$ cat src/rtl/spram_fifo_pkg.sv
// spram_fifo_pkg: shared types and sizing helpers for the single-port-RAM FIFO controller
package spram_fifo_pkg;
  typedef enum logic {PRIO_RD, PRIO_WR} prio_t;
  function automatic int count_width(input int addr_width);
    return addr_width + 2;
  endfunction
endpackage

$ cat src/rtl/spram_fifo_obuf.sv
// spram_fifo_obuf: 2-entry output buffer decoupling egress handshake from RAM read latency
module spram_fifo_obuf #(
  parameter int DATA_WIDTH = 8
) (
  input  logic                  clk,
  input  logic                  rst,
  input  logic                  push,
  input  logic [DATA_WIDTH-1:0] din,
  input  logic                  pop,
  output logic                  valid,
  output logic [DATA_WIDTH-1:0] dout,
  output logic [1:0]            count
);
  logic [DATA_WIDTH-1:0] mem [2];
  logic wr_idx, rd_idx;
  always_ff @(posedge clk)
    if (rst) begin
      wr_idx <= 1'b0;
      rd_idx <= 1'b0;
      count  <= 2'd0;
    end else begin
      wr_idx <= wr_idx ^ push;
      rd_idx <= rd_idx ^ pop;
      count  <= count + 2'(push) - 2'(pop);
    end
  always_ff @(posedge clk)
    if (push) mem[wr_idx] <= din;
  assign valid = count != 2'd0;
  // Gate the head so nothing stale is visible while empty
  assign dout  = valid ? mem[rd_idx] : '0;
  always_ff @(posedge clk)
    if (!rst) assert (!(push && !pop && count == 2'd2));
endmodule

$ cat src/rtl/spram_fifo_ctrl.sv
// spram_fifo_ctrl: valid/ready FIFO on one external single-port RAM, arbitrating writes against prefetch reads
module spram_fifo_ctrl
  import spram_fifo_pkg::*;
#(
  parameter int DATA_WIDTH = 8,
  parameter int FIFO_DEPTH = 16,
  parameter int ADDR_WIDTH = $clog2(FIFO_DEPTH)
) (
  input  logic                                 clk,
  input  logic                                 rst,
  input  logic                                 s_valid,
  output logic                                 s_ready,
  input  logic [DATA_WIDTH-1:0]                s_data,
  output logic                                 m_valid,
  input  logic                                 m_ready,
  output logic [DATA_WIDTH-1:0]                m_data,
  output logic                                 ram_en,
  output logic                                 ram_we,
  output logic [ADDR_WIDTH-1:0]                ram_addr,
  output logic [DATA_WIDTH-1:0]                ram_din,
  input  logic [DATA_WIDTH-1:0]                ram_dout,
  output logic [count_width(ADDR_WIDTH)-1:0]   count,
  output logic                                 full
);
  localparam int CW = count_width(ADDR_WIDTH);
  logic [ADDR_WIDTH:0] wr_ptr, rd_ptr, ram_count;
  logic [1:0] obuf_count;
  logic in_flight, rd_req, wr_elig, contend, grant_rd, wr_fire;
  prio_t prio;
  assign ram_count = wr_ptr - rd_ptr;
  assign full      = ram_count == (ADDR_WIDTH+1)'(FIFO_DEPTH);
  assign wr_elig   = !full;
  // Prefetch only while the output buffer has room for every outstanding word
  assign rd_req    = (ram_count != '0) && ((3'(obuf_count) + 3'(in_flight)) < 3'd2);
  assign contend   = rd_req && s_valid && wr_elig;
  assign grant_rd  = rd_req && !(s_valid && wr_elig && prio == PRIO_WR);
  assign s_ready   = wr_elig && !grant_rd && !rst;
  assign wr_fire   = s_valid && s_ready;
  assign ram_en    = grant_rd || wr_fire;
  assign ram_we    = wr_fire;
  assign ram_addr  = wr_fire ? wr_ptr[ADDR_WIDTH-1:0] : rd_ptr[ADDR_WIDTH-1:0];
  assign ram_din   = s_data;
  assign count     = CW'(ram_count) + CW'(in_flight) + CW'(obuf_count);
  always_ff @(posedge clk)
    if (rst) begin
      wr_ptr    <= '0;
      rd_ptr    <= '0;
      in_flight <= 1'b0;
      prio      <= PRIO_RD;
    end else begin
      wr_ptr    <= wr_ptr + (ADDR_WIDTH+1)'(wr_fire);
      rd_ptr    <= rd_ptr + (ADDR_WIDTH+1)'(grant_rd);
      in_flight <= grant_rd;
      if (contend) prio <= (prio == PRIO_RD) ? PRIO_WR : PRIO_RD;
    end
  spram_fifo_obuf #(.DATA_WIDTH(DATA_WIDTH)) u_obuf (
    .clk   (clk),
    .rst   (rst),
    .push  (in_flight),
    .din   (ram_dout),
    .pop   (m_valid && m_ready),
    .valid (m_valid),
    .dout  (m_data),
    .count (obuf_count)
  );
endmodule

$ cat config.mk
export PLATFORM = ihp-sg13g2
export DESIGN_NAME = spram_fifo_ctrl
export DESIGN_NICKNAME = d
export VERILOG_FILES = /design/src/rtl/spram_fifo_pkg.sv /design/src/rtl/spram_fifo_obuf.sv /design/src/rtl/spram_fifo_ctrl.sv
export SDC_FILE = /design/constraint.sdc
export NUM_CORES = 1
export LEC_CHECK = 0
export ABC_CLOCK_PERIOD_IN_PS = 2800
export BUFFER_PORTS_ARGS = -buffer_cell sg13g2_buf_2
export CAP_MARGIN = 40
export CORE_MARGIN = 18
export CORE_UTILIZATION = 31
export DETAILED_ROUTE_END_ITERATION = 10
export PLACE_DENSITY_LB_ADDON = 0.1
export SETUP_SLACK_MARGIN = 0.05
export SLEW_MARGIN = 20
export SYNTH_ARGS = -nofsm -noshare
export SYNTH_HDL_FRONTEND = slang
export SYNTH_SLANG_ARGS = --single-unit
$ cat constraint.sdc
create_clock -name clk -period 2.8 [get_ports clk]
set_clock_uncertainty 0.1 [all_clocks]
set_input_delay 0.56 -clock clk [delete_from_list [all_inputs] [get_ports clk]]
set_output_delay 0.56 -clock clk [all_outputs]
set_load 0.05 [all_outputs]
=== Word level (Yosys, flattened, before mapping) ===
Memories as Yosys holds them, arrays and structs flattened. A register that Yosys moved wholly into a read port is not among the register bits.
Cells that the tools add are included.

* Register bits: 16
* RAM bits: 16
* Input bits: 20
* Output and inout port bits: 31
* Logic and storage cells: 43
* Memories: 1

* Add/sub/neg operators: 8
* Order comparisons: 1
* Equality and inequality tests: 1
* Multiplexer cells: 6
* Bitwise gates (word level): 2
* Reductions and logical operators: 17

{| class="wikitable"
|+ Memories
! name !! depth !! width !! read ports !! clocked after memory_dff !! write ports !! RTL line !! source
|-
| u_obuf.mem || 2 || 8 || 1 || 1 || 1 || spram_fifo_obuf.sv:14 || <nowiki>logic [DATA_WIDTH-1:0] mem [2];</nowiki>
|}

{| class="wikitable"
|+ Operators by type and width
! operator !! count
|-
| $add A5 B1 Y5 || 2
|-
| $logic_and A1 B1 Y1 || 10
|-
| $mux W8 || 1
|-
| $add A5 B1 Y6 || 1
|-
| $add A6 B2 Y6 || 1
|-
| $eq A5 B5 Y1 const B || 1
|-
| $reduce_bool A5 Y1 || 1
|-
| $sub A5 B5 Y5 || 1
|-
| $logic_not A1 Y1 || 4
|-
| $mux W1 || 4
|-
| $mux W4 || 1
|-
| $add A2 B1 Y3 || 1
|-
| $lt A3 B2 Y1 const B || 1
|-
| $add A2 B1 Y2 || 1
|-
| $reduce_bool A2 Y1 || 1
|-
| $sub A2 B1 Y2 || 1
|-
| $xor A1 B1 Y1 || 2
|-
| $logic_or A1 B1 Y1 || 1
|}

=== Longest topological paths before layout ===
Gate-level depths: netlist of the first run.

* Depth in word-level cells: 12
* Mapped depth: 10
* Gate-level depth less buffers: 7

=== Modules after synthesis ===
A second synthesis of the first run with hierarchy kept.

* Cell total of the unflattened synthesis: 245
* Area, all modules: 3828.3 sq um

{| class="wikitable"
|+ By module, submodules not included
! module !! instances !! cells an instance !! area each (sq um)
|-
| spram_fifo_ctrl || 1 || 165 || 2146.4
|-
| spram_fifo_obuf || 1 || 80 || 1681.9
|}

=== Worst setup path before layout of the first run ===
Ideal clock, no wire load.

* Path kind: reg2out
* Start: register rd_ptr[1]
* End: output count[3]
* Data arrival time: 1.404 ns
* Data required time: 2.140 ns
* Setup slack: 0.736 ns
* Cell stages (with the launch flop): 9
* Buffers on the path: 1
* Cells stage by stage: dfrbpq_1 > buf_8 > xnor2_1 > nor2_1 > o21ai_1 > a221oi_1 > a221oi_1 > nand3_1 > xor2_1

* Cells in the longest elaborated chain, start to end: 3

{| class="wikitable"
|+ Ends and longest elaborated chain
! item !! RTL line !! source
|-
| from (decl) || spram_fifo_ctrl.sv:26 || <nowiki>logic [ADDR_WIDTH:0] wr_ptr, rd_ptr, ram_count;</nowiki>
|-
| from (signal assigned) || spram_fifo_ctrl.sv:52 || <nowiki>rd_ptr <= rd_ptr + (ADDR_WIDTH+1)'(grant_rd);</nowiki>
|-
| $sub A5 B5 Y5 || spram_fifo_ctrl.sv:30 || <nowiki>assign ram_count = wr_ptr - rd_ptr;</nowiki>
|-
| $add A5 B1 Y6 || spram_fifo_ctrl.sv:43 || <nowiki>assign count = CW'(ram_count) + CW'(in_flight) + CW'(obuf_count);</nowiki>
|-
| $add A6 B2 Y6 || spram_fifo_ctrl.sv:43 ||
|-
| to (decl) || spram_fifo_ctrl.sv:22 || <nowiki>output logic [count_width(ADDR_WIDTH)-1:0] count,</nowiki>
|}

Every way passes these cells.

=== Worst setup path in the final report of the first run ===
* Start: register wr_ptr[1]
* End: output count[3]

* Cells in the longest elaborated chain, start to end: 3

{| class="wikitable"
|+ Ends and longest elaborated chain
! item !! RTL line !! source
|-
| from (decl) || spram_fifo_ctrl.sv:26 ||
|-
| from (signal assigned) || spram_fifo_ctrl.sv:51 || <nowiki>wr_ptr <= wr_ptr + (ADDR_WIDTH+1)'(wr_fire);</nowiki>
|-
| $sub A5 B5 Y5 || spram_fifo_ctrl.sv:30 ||
|-
| $add A5 B1 Y6 || spram_fifo_ctrl.sv:43 ||
|-
| $add A6 B2 Y6 || spram_fifo_ctrl.sv:43 ||
|}

Every way passes these cells.

==> metrics.md, run 1 <==
| Metric | Value |
|---|---|
| Synthesis-to-layout area growth | `12.7%` |
| Die Wd | `between 100 and 150 um` |
| Vias in the first global route | `roughly 1,700` |
| Final hold violations | `0` |
| CTS tree | `built` |
| Total grt overflow | `0` |
| DIE HEIGHT | `about 150 um` |
| Max cap viols | `0` |
| Longest Clk Path Bufs | `2` |
| H-tree depth | `3` |
| RePlAce Congestion | `about 0.47` |
| Hold path depth | `1` |
| Cell mode on critical path | `a221oi_1` |
| Max stage delay on crit path | `~0.28 ns` |
| Req. time, crit path | `about 2.1 ns` |
| Simple-gate share of the synthesized area | `about a fifth` |
| # hold bufs at CTS | `0` |
| Critical Path Stages | `8` |
| Placed cell count | `approximately 280` |
| Crit path max fanout | `7` |
| Main combinational cell family by area after synthesis | `simple AND/OR/NAND/NOR gates` |
| Crit path from | `wr_ptr[1]$_SDFF_PP0_` |
| Syn Area/Cell | `around 16 sq um` |
| Delay-heaviest family, CP | `compound AO/OA/AOI/OAI gates` |
| Largest net degree at the start of global routing | `9` |
| R2R Setup Slk | `~1.1 ns` |
| Top post-synthesis cells by area | `dfrbpq_1, mux2_1, xor2_1` |
| Arr. time, crit path | `around 1.8 ns` |
| Max-slew headroom | `roughly four fifths` |
| Startpoint type of the worst setup path | `flop` |
| XOR/XNOR Fraction of Synth Area | `approximately an eighth` |
| Main synth FF type | `dfrbpq_1` |
| Nets@finish | `315` |
| Die footprint | `~0.021 sq mm` |
| Root Buffer | `buf_4` |
| Via Count | `1,517` |
| Drt pass-1 iters | `4` |
| Post-synth cell types | `29` |
| End of the critical path | `count[3]` |
| HP Start | `u_obuf.mem[0][4]$_DFFE_PP_` |
| Element type at the critical path end | `primary output` |
| Skew-Pair Late Insertion Delay | `0.23 ns` |
| # diodes | `0` |
| Post-Syn Instances | `between 200 and 250` |
| Slowest CP cell | `dfrbpq_1` |
| Global-route wire length before repair | `~11,000 um` |
| Initial DRC count | `65` |
| Post-synth design cell area | `~0.0037 sq mm` |
| Sink Count | `32` |
| Leak | `471 nW` |
| Final HPWL DP | `5050 um` |
| Fin crit share | `between 80% and 90%` |
| GRT Overall Usage | `approximately 4.6%` |
| Max-fanout violation count | `0` |
| Worst VDD drop | `5.42 mV` |
| Pwr dens | `roughly 500 mW/mm^2` |
| Post_cts resized | `0` |
| Yosys top cell area share | `between 40% and 50%` |
| I/O pins | `51` |
| PortBufs | `34` |
| Outcome | `finished, final reports clean` |
| Tightest Pin Transition | `around 0.54 ns` |
| Compound-cell area share of the yosys netlist | `approximately 8.1%` |
| DR vias/cell | `roughly 5.2` |
| Critical path type | `flop to primary output` |
| Hold WC Path Type | `flop to flop` |
| Crit path buffers/inverters | `1` |
| Antenna violations before repair | `0` |
| Clock transition at the registers of the reported paths | `approximately 0.040 ns` |
| Number of tapcells | `0` |
| Yosys reg bits | `32` |
| Routed Wire Length | `about 6700 um` |
| Place WS | `approximately 0.59 ns` |
| DRC viols | `0` |
| Dominant cell type by area after synthesis | `dfrbpq_1` |
| Terminus of the critical flop-to-flop path | `rd_ptr[4]$_SDFF_PP0_` |
| Post-route ant nets | `0` |
| Mux contribution to synthesized area | `9.77%` |
| Starting density of the core | `between 30% and 40%` |
| Number of CTS-inserted buffers | `9` |
| Area post-placement | `between 0.004 and 0.005 sq mm` |
| Maximum clock rate | `slightly above 400 MHz` |
| Rows | `28` |
| Sequential area share after synthesis | `~42%` |
| Reg-to-Reg Start | `wr_ptr[1]$_SDFF_PP0_` |
| Drt wl/cell | `roughly 23 um` |
| Finished Layout Cells | `around 300` |
| Cells along the critical path | `xnor2_1 > a21oi_1 > or2_1 > a221oi_1 > a221oi_1 > nand3_1 > xor2_1 > buf_2` |
| Worst-case reg-to-reg path depth | `7` |
| Max-slew violations | `0` |
| Share of cells above drive strength 1 | `between 10% and 20%` |
| Core area | `0.0116 sq mm` |
| Setup bufs post-CTS | `0` |
| Setup WS post-layout | `0.339 ns` |
| Final Cell Area | `between 0.004 and 0.005 sq mm` |
| Unrepaired setup endpoints after global routing | `false` |
| Synth warn | `1` |
| Setup_tns | `0 ns` |
| Tmin final | `between 2 and 2.5 ns` |
| Final setup violation count | `0` |
[worst min-delay path by stage]
| stage | slack (ns) | endpoint |
|---|---|---|
| 4_1_cts | 0.22 | u_obuf.mem[0][2]$_DFFE_PP_ |
| 3_5_place_dp | 0.21 | u_obuf.mem[0][3]$_DFFE_PP_ |
| 3_3_place_gp | 0.21 | u_obuf.mem[0][5]$_DFFE_PP_ |
| 2_1_floorplan | 0.20 | u_obuf.mem[1][6]$_DFFE_PP_ |
| 5_1_grt | 0.23 | u_obuf.mem[0][2]$_DFFE_PP_ |
| 6_report | 0.22 | u_obuf.mem[0][4]$_DFFE_PP_ |
[cell usage in the layout (no fill, tap or decap), drive strengths merged, types with 7 or more instances in the layout]
master and instances:
dfrbpq 32, nand2b 17, nor2 30, nand2 20, o21ai 7, xor2 16, buf 54, xnor2 14
a21oi 16, mux2 20, tiehi 32
[area by class of cell]
type,count,area [sq um]
clock buffers,9,131
fillers,784,7380
inverters,6,32.7
multi-input cells,169,1850
flip-flops and latches,32,1570
tie cells,32,232
repair buffers,45,388
[worst register-to-register path, stage delays in order (launching register included)]
cell	delay (ns)
dfrbpq_1	0.28
xor2_1	0.14
or4_1	0.31
nand3_1	0.08
and3_1	0.25
nand4_1	0.18
xor2_1	0.13
nor2_1	0.06
[cell usage after synthesis, types with 2 or more instances]
cell / n
a21oi_1: 14
a21oi_2: 2
a221oi_1: 5
and2_1: 3
buf_1: 11
buf_4: 6
buf_8: 4
dfrbpq_1: 32
inv_1: 6
mux2_1: 19
nand2_1: 20
nand2b_1: 16
nand3_1: 5
nand3b_1: 2
nand4_1: 2
nor2_1: 30
nor2b_1: 5
nor3_1: 2
o21ai_1: 7
or2_1: 2
xnor2_1: 14
xor2_1: 16
[sequential cells by signal, summed over array words and instances, names as in the netlist]
signal / flops
u_obuf.mem: 16
rd_ptr: 5
wr_ptr: 5
u_obuf.count: 2
in_flight: 1
prio: 1
u_obuf.rd_idx: 1
u_obuf.wr_idx: 1
[logic make-up after synthesis]
logic type / after synthesis
AOI/OAI and AO/OA: 29
muxes: 20
and+or+nand+nor: 90
xor gates and xnor gates: 30
DFF: 32
other: 1
buffers and inverters: 28
[metrics by stage]
step | hold WS (ns) | total power, mW | utilization [%]
2_1_floorplan | 0.199 | 1.74 | -
3_3_place_gp | 0.210 | 1.91 | 35.2
3_5_place_dp | 0.212 | 1.91 | 35.2
4_1_cts | 0.222 | 2.15 | 36.3
5_1_grt | 0.233 | 2.26 | 36.3
6_report | 0.219 | 2.12 | 36.3
[per-layer routing]
layer / track usage (%) / routed length [um]
Metal5: 0 / 0
Metal2: 11.1 / 3550
Metal4: 0 / 12
Metal3: 7.84 / 3090
[power by group]
group	internal [mW]	total [mW]	switching [mW]
clock network	0.117	0.228	0.111
registers	0.843	0.917	0.0736
logic	0.373	0.972	0.598
Note: power is estimated with default switching activity, not from simulation.
==> run 2: changes to the inputs <==
Settings changed: SYNTH_HIERARCHICAL set to 1.
==> run 2 against run 1 <==
Compared with the run above: fmax shrank 4.1%; die area increased by 1.9%; cell count grew 8.9%; synthesized cell count up 6.5%; register-to-register slack got worse by 0.16 ns; count of clock-buffer cells in the layout did not move; largest power group unchanged; wire length up 5.5%; utilization rose by 0.64 points.
==> metrics.md, run 2 <==
| Metric | Value |
|---|---|
| Outcome | `finished, final reports clean` |
| Rows | `29` |
| Fin crit share | `between 90% and 100%` |
| Post-synth cell types | `35` |
| Arr. time, crit path | `1.91 ns` |
| GRT Overall Usage | `4.67%` |
| Root Buffer | `buf_4` |
| Setup WS post-layout | `around 0.23 ns` |
| Die Wd | `approximately 150 um` |
| Core area | `about 0.012 sq mm` |
| Main synth FF type | `dfrbpq_1` |
| Place WS | `approximately 0.27 ns` |
| Post-route ant nets | `0` |
| Max-fanout violation count | `0` |
| Number of tapcells | `0` |
| Largest registers | `u_obuf/mem: 16 flops, rd_ptr: 5 flops, wr_ptr: 5 flops` |
| PortBufs | `34` |
| Largest Register | `u_obuf/mem` |
| Global-route wire length before repair | `approximately 11,000 um` |
| Starting density of the core | `a little under a third` |
| Post-synth design cell area | `0.00383 sq mm` |
| Sequential Area | `0.00157 sq mm` |
| Final core utilization | `a little under two fifths` |
| Most numerous cell in the Yosys netlist | `dfrbpq_1` |
| Switching Share | `40.1%` |
| Critical path type | `flop to primary output` |
| Drt pass-1 iters | `4` |
| Synthesis-to-layout area growth | `17.3%` |
| Vias in the first global route | `roughly 1,800` |
| Nets@finish | `341` |
| RePlAce Congestion | `roughly 0.44` |
| Max-slew violations | `0` |
| Share of cells above drive strength 1 | `a little under a fifth` |
| Final Cell Area | `0.00449 sq mm` |
| Startpoint type of the worst setup path | `flop` |
| Leak | `~500 nW` |
| Routed Wire Length | `7020 um` |
| Register share of total power | `between 30% and 40%` |
| Commonest cells after routing, fill and taps aside | `buf_2, dfrbpq_1, tiehi` |
| Synth warn | `4` |
| Sequential area share after synthesis | `40.9%` |
| Area post-placement | `between 0.004 and 0.005 sq mm` |
| Via Count | `between 1,500 and 2,000` |
| Tmin final | `about 2.6 ns` |
| Post_cts resized | `0` |
| Pwr dens | `~540 mW/mm^2` |
| Max reg flops | `16` |
| Max cap viols | `0` |
| CTS tree | `built` |
| Yosys top cell area share | `around two fifths` |
| Commonest cells post-synth | `dfrbpq_1, mux2_1, a21oi_1` |
| Element type at the critical path end | `primary output` |
| Top post-synthesis cells by area | `dfrbpq_1, mux2_1, a21oi_1` |
| Initial DRC count | `106` |
| P_sw | `967 uW` |
| Post-Syn Instances | `245` |
| Crit path max fanout | `8` |
| Dominant cell type by area after synthesis | `dfrbpq_1` |
| Combinational Power Share | `between 50 and 60%` |
| # diodes | `0` |
| Clock transition at the registers of the reported paths | `around 0.040 ns` |
| Maximum clock rate | `between 300 and 400 MHz` |
| Unrepaired setup endpoints after global routing | `false` |
| Req. time, crit path | `about 2.1 ns` |
| Worst VDD drop | `approximately 4.4 mV` |
| Drt wl/cell | `22.0 um` |
| Tightest Pin Transition | `0.297 ns` |
| Antenna violations before repair | `0` |
| DRC viols | `0` |
| Skew-Pair Late Insertion Delay | `0.22 ns` |
| Longest Clk Path Bufs | `2` |
| Sink Count | `32` |
| Area of the multi-input gates | `approximately 0.0021 sq mm` |
| Leading cell type in the layout, fill and taps excluded | `buf_2` |
| Pint | `~1.4 mW` |
| DIE HEIGHT | `between 100 and 150 um` |
| Number of CTS-inserted buffers | `9` |
| H-tree depth | `3` |
| Final hold violations | `0` |
| Yosys reg bits | `32` |
| Final setup violation count | `0` |
| I/O pins | `51` |
| Setup_tns | `0 ns` |
| Total grt overflow | `0` |
| Fill count | `793` |
| Die footprint | `0.0216 sq mm` |
| Hold WC Path Type | `flop to flop` |
| Fin Hold WS | `around 0.22 ns` |
| Final HPWL DP | `5480 um` |
| Clock share of power | `a little under a tenth` |
| Largest net degree at the start of global routing | `9` |
| Syn Area/Cell | `15.6 sq um` |
| DR vias/cell | `about 5.5` |
| Max-slew headroom | `88.1%` |
-- run 2: cell types whose count changed in the layout (fill, tap and decap cells not counted), moves of 4 or more --
cell      delta
o21ai_1      +5
and2_1       +4
a21oi_1      +7
nor2_1      -12
nand2b_1     -5
xor2_1      -11
buf_1        +4
mux2_1       +6
nor3_1       +8
nor2b_1     +10
-- run 2: final timing paths --
path                              start                         end  slack [ns]  cells past startpoint
min reg2reg  u_obuf/mem[0][4]$_DFFE_PP_  u_obuf/mem[0][4]$_DFFE_PP_        0.22                      1
min          u_obuf/mem[0][4]$_DFFE_PP_  u_obuf/mem[0][4]$_DFFE_PP_        0.22                      1
max                wr_ptr[1]$_SDFF_PP0_                 ram_addr[1]        0.23                      9
max reg2reg        rd_ptr[0]$_SDFF_PP0_        rd_ptr[1]$_SDFF_PP0_        0.98                      9
-- run 2: metrics by stage --
step	total power [mW]	std cells
5_1_grt	2.57	319
3_5_place_dp	2.19	306
3_3_place_gp	2.20	306
2_1_floorplan	1.89	275
4_1_cts	2.44	316
6_report	2.41	319
-- run 2: kinds of logic (layout without fill, tap and decap cells) --
| logic type | after synthesis | count (layout) | synth area share [%] |
|---|---|---|---|
| AOI/OAI and AO/OA | 42 | 42 | 11.1 |
| buffers and inverters | 25 | 69 | 4.98 |
| DFF | 32 | 32 | 40.9 |
| and+or+nand+nor | 101 | 101 | 23.9 |
| muxes | 25 | 25 | 11.8 |
| other | 2 | 32 | 0.379 |
| xor gates and xnor gates | 18 | 18 | 6.82 |
-- run 2: power by group through the flow --
stage / registers (mW) / clock network, mW / logic [mW]
after detailed placement: 0.946 / 0 / 1.25
after CTS: 0.939 / 0.234 / 1.26
final: 0.937 / 0.225 / 1.25
after floorplan: 0.925 / 0 / 0.966
after global placement: 0.944 / 0 / 1.25
after global routing: 0.953 / 0.255 / 1.37
-- run 2: cell type report --
type                       instances  share of cell area [%]
inverter                           9                    1.21
clock buffer                       9                    2.91
tie                               32                    5.17
timing repair buffer              51                    10.0
sequential                        32                    34.9
multi-input combinational        186                    45.8
-- run 2: worst max-delay path, cell delays in order, from the launching register on --
cell and delay, ns:
dfrbpq_1 0.26, inv_1 0.11, a221oi_1 0.25, a21o_2 0.20
xnor2_1 0.17, a21oi_2 0.19, nor3_2 0.12, buf_8 0.11
mux2_1 0.15, buf_2 0.14
-- run 2: what timing repair did --
action                     in CTS  in global routing
setup buffers                   1                  3
setup endpoints to repair       4                  6
hold buffers                    0                  0
pin swaps                       1                  1
-- run 2: per-layer routing --
| metal | up-vias | routed length (um) | GRT usage, % | part of all wire (%) |
|---|---|---|---|---|
| Metal2 | 769 | 3840 | 11.4 | 55 |
| Metal5 | - | 1 | 0 | 0.014 |
| Metal4 | 2 | 45 | 0.0214 | 0.64 |
| Metal1 | 976 | - | - | - |
| Metal3 | 15 | 3130 | 7.73 | 45 |
==> run 3: changes to the inputs <==
==> constraint.sdc (replaced) <==
create_clock -name clk -period 2.8 [get_ports clk]
set_clock_uncertainty 0.1 [all_clocks]
set_input_delay 0.28 -clock clk [delete_from_list [all_inputs] [get_ports clk]]
set_output_delay 0.28 -clock clk [all_outputs]
set_load 0.05 [all_outputs]
==> run 3 against run 2 <==
Compared with the run above: count of clock-buffer cells in the layout did not move; sequential share of layout area is 0.43 points higher; total power decreased by 1.3%; fmax is 5.0% higher; die area is the same; cell area is 1.2% lower; flip-flop and latch count unchanged; combinational power is essentially flat; first-iteration DRC count down 15%; clock power barely moved; utilization down 0.45 points.
==> metrics.md, run 3 (synthesized netlist as in run 2, its figures left out) <==
| Metric | Value |
|---|---|
| Die footprint | `around 0.022 sq mm` |
| Area post-placement | `between 0.004 and 0.005 sq mm` |
| Max-fanout violation count | `0` |
| Maximum clock rate | `a little over 400 MHz` |
| Vias in the first global route | `~1,700` |
| Largest net degree at the start of global routing | `9` |
| Combinational Power Share | `51.3%` |
| Terminus of the critical flop-to-flop path | `wr_ptr[4]$_SDFF_PP0_` |
| Total grt overflow | `0` |
| Rows | `29` |
| Final setup violation count | `0` |
| Unrepaired setup endpoints after global routing | `false` |
| Via Count | `roughly 1,700` |
| Pint | `approximately 1.4 mW` |
| Worst-case reg-to-reg path depth | `7` |
| Leading cell type in the layout, fill and taps excluded | `buf_2` |
| Register share of total power | `roughly 39%` |
| Tightest Pin Transition | `between 0.3 and 0.4 ns` |
| Hold path depth | `2` |
| Leak | `about 500 nW` |
| Max-slew headroom | `between 80% and 90%` |
| Max-slew violations | `0` |
| Initial DRC count | `90` |
| Number of CTS-inserted buffers | `9` |
| Number of tapcells | `0` |
| Metal4 wire length | `around 71 um` |
| Share of cells above drive strength 1 | `17.8%` |
| PortBufs | `34` |
| Final hold violations | `0` |
| Global-route wire length before repair | `between 10,000 and 15,000 um` |
| Synthesis-to-layout area growth | `15.9%` |
| Root Buffer | `buf_4` |
| Metal2 wire length | `slightly below 4000 um` |
| DIE HEIGHT | `147 um` |
| Antenna violations before repair | `0` |
| Largest registers | `u_obuf/mem: 16 flops, rd_ptr: 5 flops, wr_ptr: 5 flops` |
| RePlAce Congestion | `~0.44` |
| Max cap viols | `0` |
| DR vias/cell | `5.41` |
| Critical path type | `flop to primary output` |
| Setup_tns | `0 ns` |
| P_sw | `~950 uW` |
| Final Cell Area | `0.00444 sq mm` |
| Reg-to-Reg Start | `wr_ptr[0]$_SDFF_PP0_` |
| Skew-Pair Late Insertion Delay | `0.22 ns` |
| Final HPWL DP | `approximately 5400 um` |
| Fill count | `roughly 810` |
| WHS Endpoint | `rd_ptr[4]$_SDFF_PP0_` |
| Fin Hold WS | `approximately 0.15 ns` |
| # hold bufs at CTS | `0` |
| Routed Wire Length | `between 6000 and 7000 um` |
| Tmin final | `2.44 ns` |
| Element type at the critical path end | `primary output` |
| H-tree depth | `3` |
| Post-route ant nets | `0` |
| GRT Overall Usage | `4.60%` |
| Metal3 WL | `about 2900 um` |
| Drt pass-1 iters | `4` |
| Setup bufs post-CTS | `0` |
| Fin crit share | `between 80% and 90%` |
| Max stage delay on crit path | `between 0.2 and 0.3 ns` |
| CTS tree | `built` |
| Outcome | `finished, final reports clean` |
| Pwr dens | `537 mW/mm^2` |
| Req. time, crit path | `about 2.4 ns` |
| Drt wl/cell | `roughly 22 um` |
| Startpoint type of the worst setup path | `flop` |
| Nets@finish | `~340` |
| Clock share of power | `approximately a tenth` |
| Starting density of the core | `about a third` |
| Clock transition at the registers of the reported paths | `approximately 0.04 ns` |
| # diodes | `0` |
| I/O pins | `51` |
| DRC viols | `0` |
| Worst VDD drop | `between 6 and 7 mV` |
| Switching Share | `40.0%` |
| Commonest cells after routing, fill and taps aside | `buf_2, dfrbpq_1, tiehi` |
| Post_cts resized | `0` |
| Arr. time, crit path | `2.06 ns` |
| HP Start | `rst` |
| Cells along the critical path | `nor2b_2 > a221oi_1 > a21o_2 > xnor2_1 > a21oi_2 > nor3_2 > mux2_1 > buf_2` |
| Hold WC Path Type | `input pin to flop` |
| Max reg flops | `16` |
| Die Wd | `147 um` |
| Sink Count | `32` |
| Longest Clk Path Bufs | `2` |
| Crit path max fanout | `8` |
| Core area | `between 0.01 and 0.015 sq mm` |
| R2R Setup Slk | `0.95 ns` |
| Slowest CP cell | `dfrbpq_1` |
| Largest Register | `u_obuf/mem` |
[run 3: changes by cell type in the layout (fill, tap and decap cells not counted), sizes merged]
| cell | delta |
|---|---|
| buf | -5 |
[run 3: cell type report]
type / count / area, sq um / area share (%)
inverters: 9 / 54.4 / 1.23
clock buffers: 9 / 131 / 2.94
multi-input cells: 186 / 2060 / 46.3
repair buffers: 46 / 396 / 8.92
flip-flops and latches: 32 / 1570 / 35.3
tie cells: 32 / 232 / 5.24
[run 3: stage by stage]
| stage | cells | setup WS [ns] | utilization (%) | power [mW] |
|---|---|---|---|---|
| 2_1_floorplan | 275 | 0.590 | - | 1.89 |
| 6_report | 314 | 0.357 | 36.5 | 2.38 |
| 5_1_grt | 314 | 0.151 | 36.5 | 2.55 |
| 3_5_place_dp | 305 | 0.545 | 35.4 | 2.19 |
| 4_1_cts | 314 | 0.308 | 36.5 | 2.42 |
| 3_3_place_gp | 305 | 0.611 | 35.4 | 2.19 |
[run 3: worst max path at each step]
stage / startpoint / to / slack, ns / cells after the start
global placement: rd_ptr[0]$_SDFF_PP0_ / ram_addr[1] / 0.61 / 8
detailed placement: wr_ptr[0]$_SDFF_PP0_ / ram_addr[1] / 0.55 / 8
floorplan: rd_ptr[0]$_SDFF_PP0_ / ram_addr[0] / 0.59 / 7
finish: wr_ptr[0]$_SDFF_PP0_ / ram_addr[1] / 0.36 / 8
CTS: wr_ptr[0]$_SDFF_PP0_ / ram_addr[1] / 0.31 / 8
global route: wr_ptr[0]$_SDFF_PP0_ / ram_addr[1] / 0.15 / 8
[run 3: power groups by stage]
| stage | clock, mW | combinational, mW | sequential [mW] |
|---|---|---|---|
| after floorplan | 0 | 0.966 | 0.925 |
| after global placement | 0 | 1.25 | 0.944 |
| after detailed placement | 0 | 1.24 | 0.947 |
| after CTS | 0.232 | 1.25 | 0.940 |
| after global routing | 0.255 | 1.34 | 0.956 |
| final | 0.222 | 1.22 | 0.938 |
[run 3: routing by layer]
metal	track usage (%)	up-vias	share of wire [%]
Metal1	-	961	-
Metal4	0	4	1.0
Metal5	0	-	0.35
Metal3	7.17	22	42
Metal2	11.8	711	57
[run 3: worst max-delay path, delay by kind of cell (launching register included)]
| kind | cells | cell delay (ns) |
|---|---|---|
| xor gates and xnor gates | 1 | 0.17 |
| muxes | 1 | 0.21 |
| DFF | 1 | 0.28 |
| and+or+nand+nor | 2 | 0.36 |
| buffers and inverters | 1 | 0.14 |
| AOI/OAI and AO/OA | 3 | 0.67 |
